`config.mk`:
```
export PLATFORM = asap7
export DESIGN_NAME = inst_fetch
export DESIGN_NICKNAME = d
export VERILOG_FILES = /design/src/rtl/inst_fetch.sv
export SDC_FILE = /design/constraint.sdc
export NUM_CORES = 1
export LEC_CHECK = 0
export BUFFER_PORTS_ARGS = -buffer_cell BUFx3_ASAP7_75t_R
export CORE_UTILIZATION = 57
export CORNER = WC
export CTS_CLUSTER_DIAMETER = 10
export DETAILED_ROUTE_END_ITERATION = 10
export GPL_TIMING_DRIVEN = 0
export PLACE_DENSITY_LB_ADDON = 0.12
export REMOVE_ABC_BUFFERS = 1
export SYNTH_ARGS = -nofsm -noshare
export SYNTH_HDL_FRONTEND = slang
export SYNTH_SLANG_ARGS = --single-unit
```
`constraint.sdc`:
```
# times in ps, capacitances in fF
create_clock -name clk -period 1171 [get_ports clk]
set_clock_uncertainty 20 [all_clocks]
set_input_delay 117.1 -clock clk [delete_from_list [all_inputs] [get_ports clk]]
set_output_delay 117.1 -clock clk [all_outputs]
set_load 0.5 [all_outputs]
```
`src/rtl/inst_fetch.sv`:
```
// inst_fetch: program counter plus a single-outstanding instruction fetch.
// A fetch latches the current PC as the request address, holds mem_req until
// memory signals ready, captures the word into IR and pulses en1 for one cycle.
// The PC updates independently of the fetch whenever en_pc_pulse is high.
module inst_fetch #(
    parameter int PC_W = 8,
    parameter int IW   = 16
) (
    input  logic            clk,
    input  logic            rst_n,
    input  logic            en_fetch_pulse,
    input  logic            en_pc_pulse,
    input  logic [1:0]      pc_ctrl,
    output logic            mem_req,
    output logic [PC_W-1:0] mem_addr,
    input  logic            mem_ready,
    input  logic [IW-1:0]   mem_rdata,
    output logic            en1,
    output logic            busy,
    output logic            err_overrun,
    output logic [PC_W-1:0] pc,
    output logic [IW-1:0]   ir,
    output logic [3:0]      opcode,
    output logic [1:0]      rd,
    output logic [1:0]      rs1,
    output logic [1:0]      rs2,
    output logic [7:0]      imm
);

    typedef enum logic [1:0] {IDLE, REQ, DONE} state_t;

    state_t          state_p0;
    state_t          state_nxt;
    logic [PC_W-1:0] pc_p0;
    logic [PC_W-1:0] addr_p0;
    logic [IW-1:0]   ir_p0;
    logic            ovr_p0;
    logic            fetch_go;
    logic            capture;

    // Next PC: hold, increment, relative branch by signed imm, or clear.
    // All results wrap modulo 2^PC_W.
    function automatic logic [PC_W-1:0] pc_next(
        input logic [PC_W-1:0] cur,
        input logic [1:0]      sel,
        input logic [7:0]      imm8
    );
        logic signed [7:0]      imm_s;
        logic signed [PC_W-1:0] off;
        imm_s = imm8;
        off   = PC_W'(imm_s);
        case (sel)
            2'b00:   pc_next = cur;
            2'b01:   pc_next = cur + PC_W'(1);
            2'b10:   pc_next = cur + $unsigned(off);
            default: pc_next = '0;
        endcase
    endfunction

    // A fetch is only started from IDLE; memory data is only taken while requesting.
    assign fetch_go = en_fetch_pulse && (state_p0 == IDLE);
    assign capture  = mem_req && mem_ready;

    // State register.
    always_ff @(posedge clk or negedge rst_n) begin
        if (!rst_n) state_p0 <= IDLE;
        else        state_p0 <= state_nxt;
    end

    // Next-state and state-decoded outputs (all derived from the state register).
    always_comb begin
        state_nxt = state_p0;
        mem_req   = 1'b0;
        en1       = 1'b0;
        busy      = 1'b0;
        case (state_p0)
            IDLE: begin
                if (en_fetch_pulse) state_nxt = REQ;
            end
            REQ: begin
                mem_req = 1'b1;
                busy    = 1'b1;
                if (mem_ready) state_nxt = DONE;
            end
            DONE: begin
                en1       = 1'b1;
                busy      = 1'b1;
                state_nxt = IDLE;
            end
            default: state_nxt = IDLE;
        endcase
    end

    // Program counter; uses the pre-capture IR for the branch offset.
    always_ff @(posedge clk or negedge rst_n) begin
        if (!rst_n)           pc_p0 <= '0;
        else if (en_pc_pulse) pc_p0 <= pc_next(pc_p0, pc_ctrl, ir_p0[7:0]);
    end

    // Request address latched from the old PC at fetch start; held afterwards.
    always_ff @(posedge clk or negedge rst_n) begin
        if (!rst_n)        addr_p0 <= '0;
        else if (fetch_go) addr_p0 <= pc_p0;
    end

    // Instruction register captured on the accepting handshake edge.
    always_ff @(posedge clk or negedge rst_n) begin
        if (!rst_n)       ir_p0 <= '0;
        else if (capture) ir_p0 <= mem_rdata;
    end

    // Sticky overrun: a fetch request arrived while one was already in flight.
    always_ff @(posedge clk or negedge rst_n) begin
        if (!rst_n)                                    ovr_p0 <= 1'b0;
        else if (en_fetch_pulse && state_p0 != IDLE)   ovr_p0 <= 1'b1;
    end

    assign mem_addr    = addr_p0;
    assign pc          = pc_p0;
    assign ir          = ir_p0;
    assign err_overrun = ovr_p0;
    assign opcode      = ir_p0[15:12];
    assign rd          = ir_p0[11:10];
    assign rs1         = ir_p0[9:8];
    assign rs2         = ir_p0[7:6];
    assign imm         = ir_p0[7:0];

endmodule

```
==> results of run 1 <==
cell usage in the layout (no fill, tap or decap), drive strengths merged:
master / n
BUF: 86
INV: 39
DFFASRHQN: 35
TIEHI: 35
NOR2: 23
AO21: 21
NAND2: 14
OA21: 11
AND3: 10
OR3: 8
OAI21: 5
AND2: 4
OR2: 4
OR4: 4
XNOR2: 4
AO31: 3
OAI22: 3
AND4: 3
MAJ: 3
AO221: 2
OA211: 2
OA22: 2
AOI211: 2
XOR2: 1
OA31: 1
AO22: 1
AO222: 1
AOI22: 1
AOI21: 1
NAND3: 1
AOI221: 1
AND5: 1
NOR3: 1
FA: 1
cell usage after synthesis, drive strengths merged:
cell	instances	share of area
OA31	1	0.0067
NOR3	1	0.0049
OAI21	5	0.018
AOI221	1	0.0063
OA21	11	0.035
AND2	4	0.011
XOR2	1	0.0049
NOR2	23	0.062
AO31	3	0.022
AO21	21	0.056
OA22	2	0.0090
FA	1	0.0063
AO221	2	0.0090
DFFASRHQN	35	0.41
MAJ	3	0.012
INV	39	0.053
AO22	1	0.0040
OR3	8	0.022
NAND3	1	0.0049
AND3	10	0.027
BUF	33	0.079
OAI22	3	0.013
AO222	1	0.0054
AND4	3	0.0094
AOI22	1	0.0045
TIEHI	1	0.0013
OR4	4	0.013
NAND2	14	0.038
OR2	4	0.011
OA211	2	0.0072
AOI211	2	0.011
AND5	1	0.0036
XNOR2	4	0.020
AOI21	1	0.0036
how the worst max path moves through the flow:
stage / from / end / slack (ps) / depth (start not counted)
after global placement: pc_ctrl[0] / pc[6] / 548 / 11
final: pc_ctrl[0] / pc[6] / 627 / 11
after global routing: pc_ctrl[0] / pc[6] / 612 / 11
after CTS: pc_ctrl[0] / pc[6] / 627 / 11
after detailed placement: pc_ctrl[0] / pc[6] / 541 / 11
after floorplan: pc_ctrl[0] / pc[6] / 638 / 10
registers in the layout (all words and copies together) (netlist names):
name         cells
state_p0         2
ir              16
pc               8
mem_addr         8
err_overrun      1
metal layers:
metal	global-route usage	up-vias
M1	-	924
M2	0.186	1268
M3	0.169	153
M4	0.0427	49
M5	0.0345	0
M6	0	0
M7	0	-
report_power, final:
| part | internal, mW | switching (mW) | leakage [nW] | total [mW] |
|---|---|---|---|---|
| Clock | 0.00845 | 0.00887 | 12.3 | 0.0173 |
| Sequential | 0.0450 | 0.0134 | 82.1 | 0.0585 |
| Combinational | 0.0513 | 0.0333 | 323 | 0.0849 |
cell type report:
type	instances	area (um2)
Multi-Input combinational cell	139	14.9
Fill cell	312	13.9
Sequential cell	35	13.3
Timing Repair Buffer	79	7.09
Inverter	39	1.74
Tap cell	54	1.57
Tie cell	35	1.53
Clock buffer	7	0.744
critical path, delay by kind of cell:
family                   cells  cell delay [ps]
adder cells (fa/ha/maj)      1               68
AND/OR/NAND/NOR              2               46
AO/OA/AOI/OAI                5              205
buffers and inverters        3              132
through the flow:
stage / instances / utilization / area [um2]
final: 388 / 0.746 / 40.8
after global routing: 388 / 0.746 / 40.8
after CTS: 388 / 0.746 / 40.8
after detailed placement: 381 / 0.733 / 40.1
after global placement: 378 / 0.725 / 39.7
after floorplan: 248 / - / 31.4
cell families after synthesis:
family | synth area share
simple gates | 0.205
other cells | 0.00134
buf+inv | 0.133
xor+xnor | 0.0247
compound gates | 0.210
flops | 0.408
fa+ha+maj | 0.0184
==> out/metrics.cfg, run 1 <==
[outcome]
status=finished clean

[pwr]
worst_ir_drop_vdd_mv=0.775
p_leak_nw=417
power_mw=0.161
powerDensity_nw_per_um2=3940

[routing]
wl_per_cell_um=1.54
drt_iter0_markers=91
viasPerCell=6.17
first_pass_iters=2
drtAntennaViolNets=0
wl_m2_um=212
m3WireLength_um=281
top_layer=M5
dr_wl_m4_um=66
vias=2394
drc=0
wirelength_um=598

[setup_path]
critical_path_class=in -> reg
slowest_delay_ps=74
cpMaxStageDelayCell=INVx1
path_max_fanout=14
regToRegSetupSlack_ps=654
worstReg2RegEnd=pc[4]
cp.arrival_ps=572
path_cells=BUFx3 -> INVx1 -> AO31x2 -> INVx1 -> FAx1 -> AO21x1 -> AOI211x1 -> OA22x2 -> AOI221x1 -> NOR2x1 -> NAND2x1
ff2ff_path_depth=8
crit_top_cell=INVx1
reg2reg_from=ir[1]
cp.required_ps=1199
start_kind=primary input
setup.worst_path.end_class=register

[synth]
synth-seq-cells=35
avgSynthCellArea_um2=0.132
ys_types=37
ys_seq_area_frac=0.408
syn_area_um2=32.5
synthCells=247
synth_warnings=1

[placed_design]
io_buffers=76
dp_slack_ps=541
dp_hpwl_um=476
place.gp.congestion=0.558

[sta]
relSlewSlack=0.338
fin_crit_sh=0.465
fmax_mhz=1840
setup_tns_ps=0
finalHoldViolCount=0
slew_violations=0
whs_ps=31.8
fin_ws_ps=627
rsz0062_at_grt=no
setup_viol=0
period_needed_ps=544
tightest_slew_ps=212

[global_routing]
grt_remaining_overflow=0
grt_util_all_layers=0.0877
grt_pass1_vias=2321
grt_pass1_wl_mm=1.02
grt_max_degree=36

[die]
die_w_um=9.55
die_y_um=9.55
floorplan.initialDensity=0.594
dieArea_um2=91.3
core_area_um2=54.7
rows=27
pin_count=77

[clock_tree]
clockBufferDepth=2
clock_latency_ps=78
postCtsSetupRepairBufs=0
cts_made_buffers=5
cts.repair.resized=0
cts-root-buf=BUFx2
cts_tree=done
hold_buffers=0
htreeDepth=2
cts.sinks=35
clk_pin_slew_ps=49

[flow_run]
maxCapViolCount=0

[layout]
area_delta_synth_final_pct=25.5
num_antenna_cells=0
finalNetCount=358
drive_above_1_share=0.368

[worst_hold_path]
hp-class=in -> async

Power figures use the tool's default switching activity.
==> inputs of run 2 (changes only) <==
--- a/config.mk
+++ b/config.mk
@@ -6,7 +6,7 @@
 export NUM_CORES = 1
 export LEC_CHECK = 0
 export BUFFER_PORTS_ARGS = -buffer_cell BUFx3_ASAP7_75t_R
-export CORE_UTILIZATION = 57
+export CORE_UTILIZATION = 48
 export CORNER = WC
 export CTS_CLUSTER_DIAMETER = 10
 export DETAILED_ROUTE_END_ITERATION = 10
==> constraint.sdc (replaced) <==
# times in ps, capacitances in fF
create_clock -name clk -period 470 [get_ports clk]
set_clock_uncertainty 20 [all_clocks]
set_input_delay 47 -clock clk [delete_from_list [all_inputs] [get_ports clk]]
set_output_delay 47 -clock clk [all_outputs]
set_load 0.5 [all_outputs]
==> out/metrics.cfg, run 2 (synthesized netlist as in run 1, its figures left out) <==
[clock_tree]
clock_latency_ps=78
cts_tree=done
clockBufferDepth=2
htreeDepth=2
cts-root-buf=BUFx2
cts.sinks=35
clk_pin_slew_ps=50
cts_made_buffers=5

[sta]
finalHoldViolCount=0
tightest_slew_ps=228
relSlewSlack=0.286
fin_ws_ps=6.97
rsz0062_at_grt=yes
setup_viol=0
fin_crit_sh=0.985
period_needed_ps=463
slew_violations=0
fmax_mhz=2160
setup_tns_ps=0

[layout]
num_antenna_cells=0
drive_above_1_share=0.457
regArea_um2=13.3
finalNetCount=406
layout_common_cells=BUFx3 (77), BUFx2 (53), INVx1 (36), DFFASRHQNx1 (35), TIEHIx1 (35)
multiInputGateArea_um2=15.0
final_common_cell=BUFx3
area_delta_synth_final_pct=37.5
nFillCells=378
largest_reg_flops=16

[worst_hold_path]
hold_path.startpoint=mem_ready
hold_path_end=state_p0[1]
whs_path_depth=3
hp-class=in -> reg

[die]
rows=30
core_area_um2=66.0
floorplan.initialDensity=0.492
die_y_um=10.2
die_w_um=10.2
pin_count=77
dieArea_um2=105

[setup_path]
path_max_fanout=4
reg2reg_from=pc[0]
worst-path-buf-inv=2
cp.required_ps=497
setup.worst_path.end_class=register
worstReg2RegEnd=pc[4]
slowest_delay_ps=103
start_kind=register
cp.arrival_ps=490
ff2ff_path_depth=9
cpLargestDelayFamily=compound AO/OA/AOI/OAI gates
critical_path_class=reg -> reg
regToRegSetupSlack_ps=7
path_cells=AO31x2 -> INVx2 -> FAx1 -> BUFx3 -> AO21x1 -> AOI211x1 -> OA22x2 -> XNOR2x2 -> OAI22x1
cpMaxStageDelayCell=DFFASRHQNx1

[routing]
vias=2578
wl_per_cell_um=1.46
drtAntennaViolNets=0
wirelength_um=647
drc=0
first_pass_iters=3
viasPerCell=5.82
drt_iter0_markers=74

[global_routing]
grt_util_all_layers=0.0800
grt_remaining_overflow=0
grt_pass1_wl_mm=1.05
grt_max_degree=36
grt_pass1_vias=2499

[pwr]
worst_ir_drop_vdd_mv=1.84
powerDensity_nw_per_um2=9210
p_leak_nw=469

[placed_design]
dp_hpwl_um=471
place.gp.congestion=0.520
io_buffers=76
dp_slack_ps=-90.4

[flow_run]
maxCapViolCount=0

[outcome]
status=finished clean

-- run 2: how the worst max path moves through the flow --
stage	startpoint	end	cells after the start
after CTS	ir[1]	pc[4]	9
after detailed placement	pc_ctrl[0]	pc[6]	11
after floorplan	ir[1]	pc[4]	8
final	pc[0]	pc[4]	9
after global placement	pc_ctrl[0]	pc[6]	11
after global routing	pc[0]	pc[6]	10
-- run 2: routing by layer --
| metal | GRT usage | vias to the layer above | routed length [um] |
|---|---|---|---|
| M1 | - | 1021 | - |
| M7 | 0 | - | 0 |
| M3 | 0.155 | 146 | 306 |
| M6 | 0 | 0 | 0 |
| M4 | 0.0409 | 48 | 67 |
| M5 | 0.0338 | 0 | 41 |
| M2 | 0.164 | 1363 | 231 |
-- run 2: worst register-to-register path, stage by stage, from the launching register on --
cell and delay [ps]:
DFFASRHQNx1 103, AO31x2 50, INVx2 15, FAx1 33
BUFx3 42, AO21x1 31, AOI211x1 24, OA22x2 50
XNOR2x2 43, OAI22x1 21
-- run 2: cell type report --
class | instances | area share
Tap cell | 60 | 0.0391
Sequential cell | 35 | 0.297
Clock buffer | 8 | 0.0160
Tie cell | 35 | 0.0342
Timing Repair Buffer | 127 | 0.239
Inverter | 39 | 0.0395
Multi-Input combinational cell | 139 | 0.336
-- run 2: repair_timing --
item	in CTS	in global routing
resized for setup	1	3
hold endpoints to repair	55	0
setup endpoints to repair	3	3
gates cloned	0	0
hold buffers	39	0
setup buffers	5	4
pin swaps	2	6
-- run 2: through the flow --
stage | area, um2 | util | cells | power, mW | hold slack, ps
finish | 44.7 | 0.677 | 443 | 0.412 | 12.3
global route | 44.7 | 0.677 | 443 | 0.430 | 9.96
CTS | 44.2 | 0.670 | 439 | 0.409 | 12.7
detailed placement | 40.3 | 0.610 | 387 | 0.360 | 61.0
global placement | 39.8 | 0.603 | 384 | 0.355 | 60.7
floorplan | 31.4 | - | 248 | 0.262 | -1.25
-- run 2: report_power, final --
| part | leakage (nW) | internal (mW) | total (mW) | switching, mW |
|---|---|---|---|---|
| combinational | 376 | 0.137 | 0.227 | 0.0887 |
| sequential | 82.1 | 0.112 | 0.144 | 0.0314 |
| clock | 10.8 | 0.0187 | 0.0415 | 0.0229 |
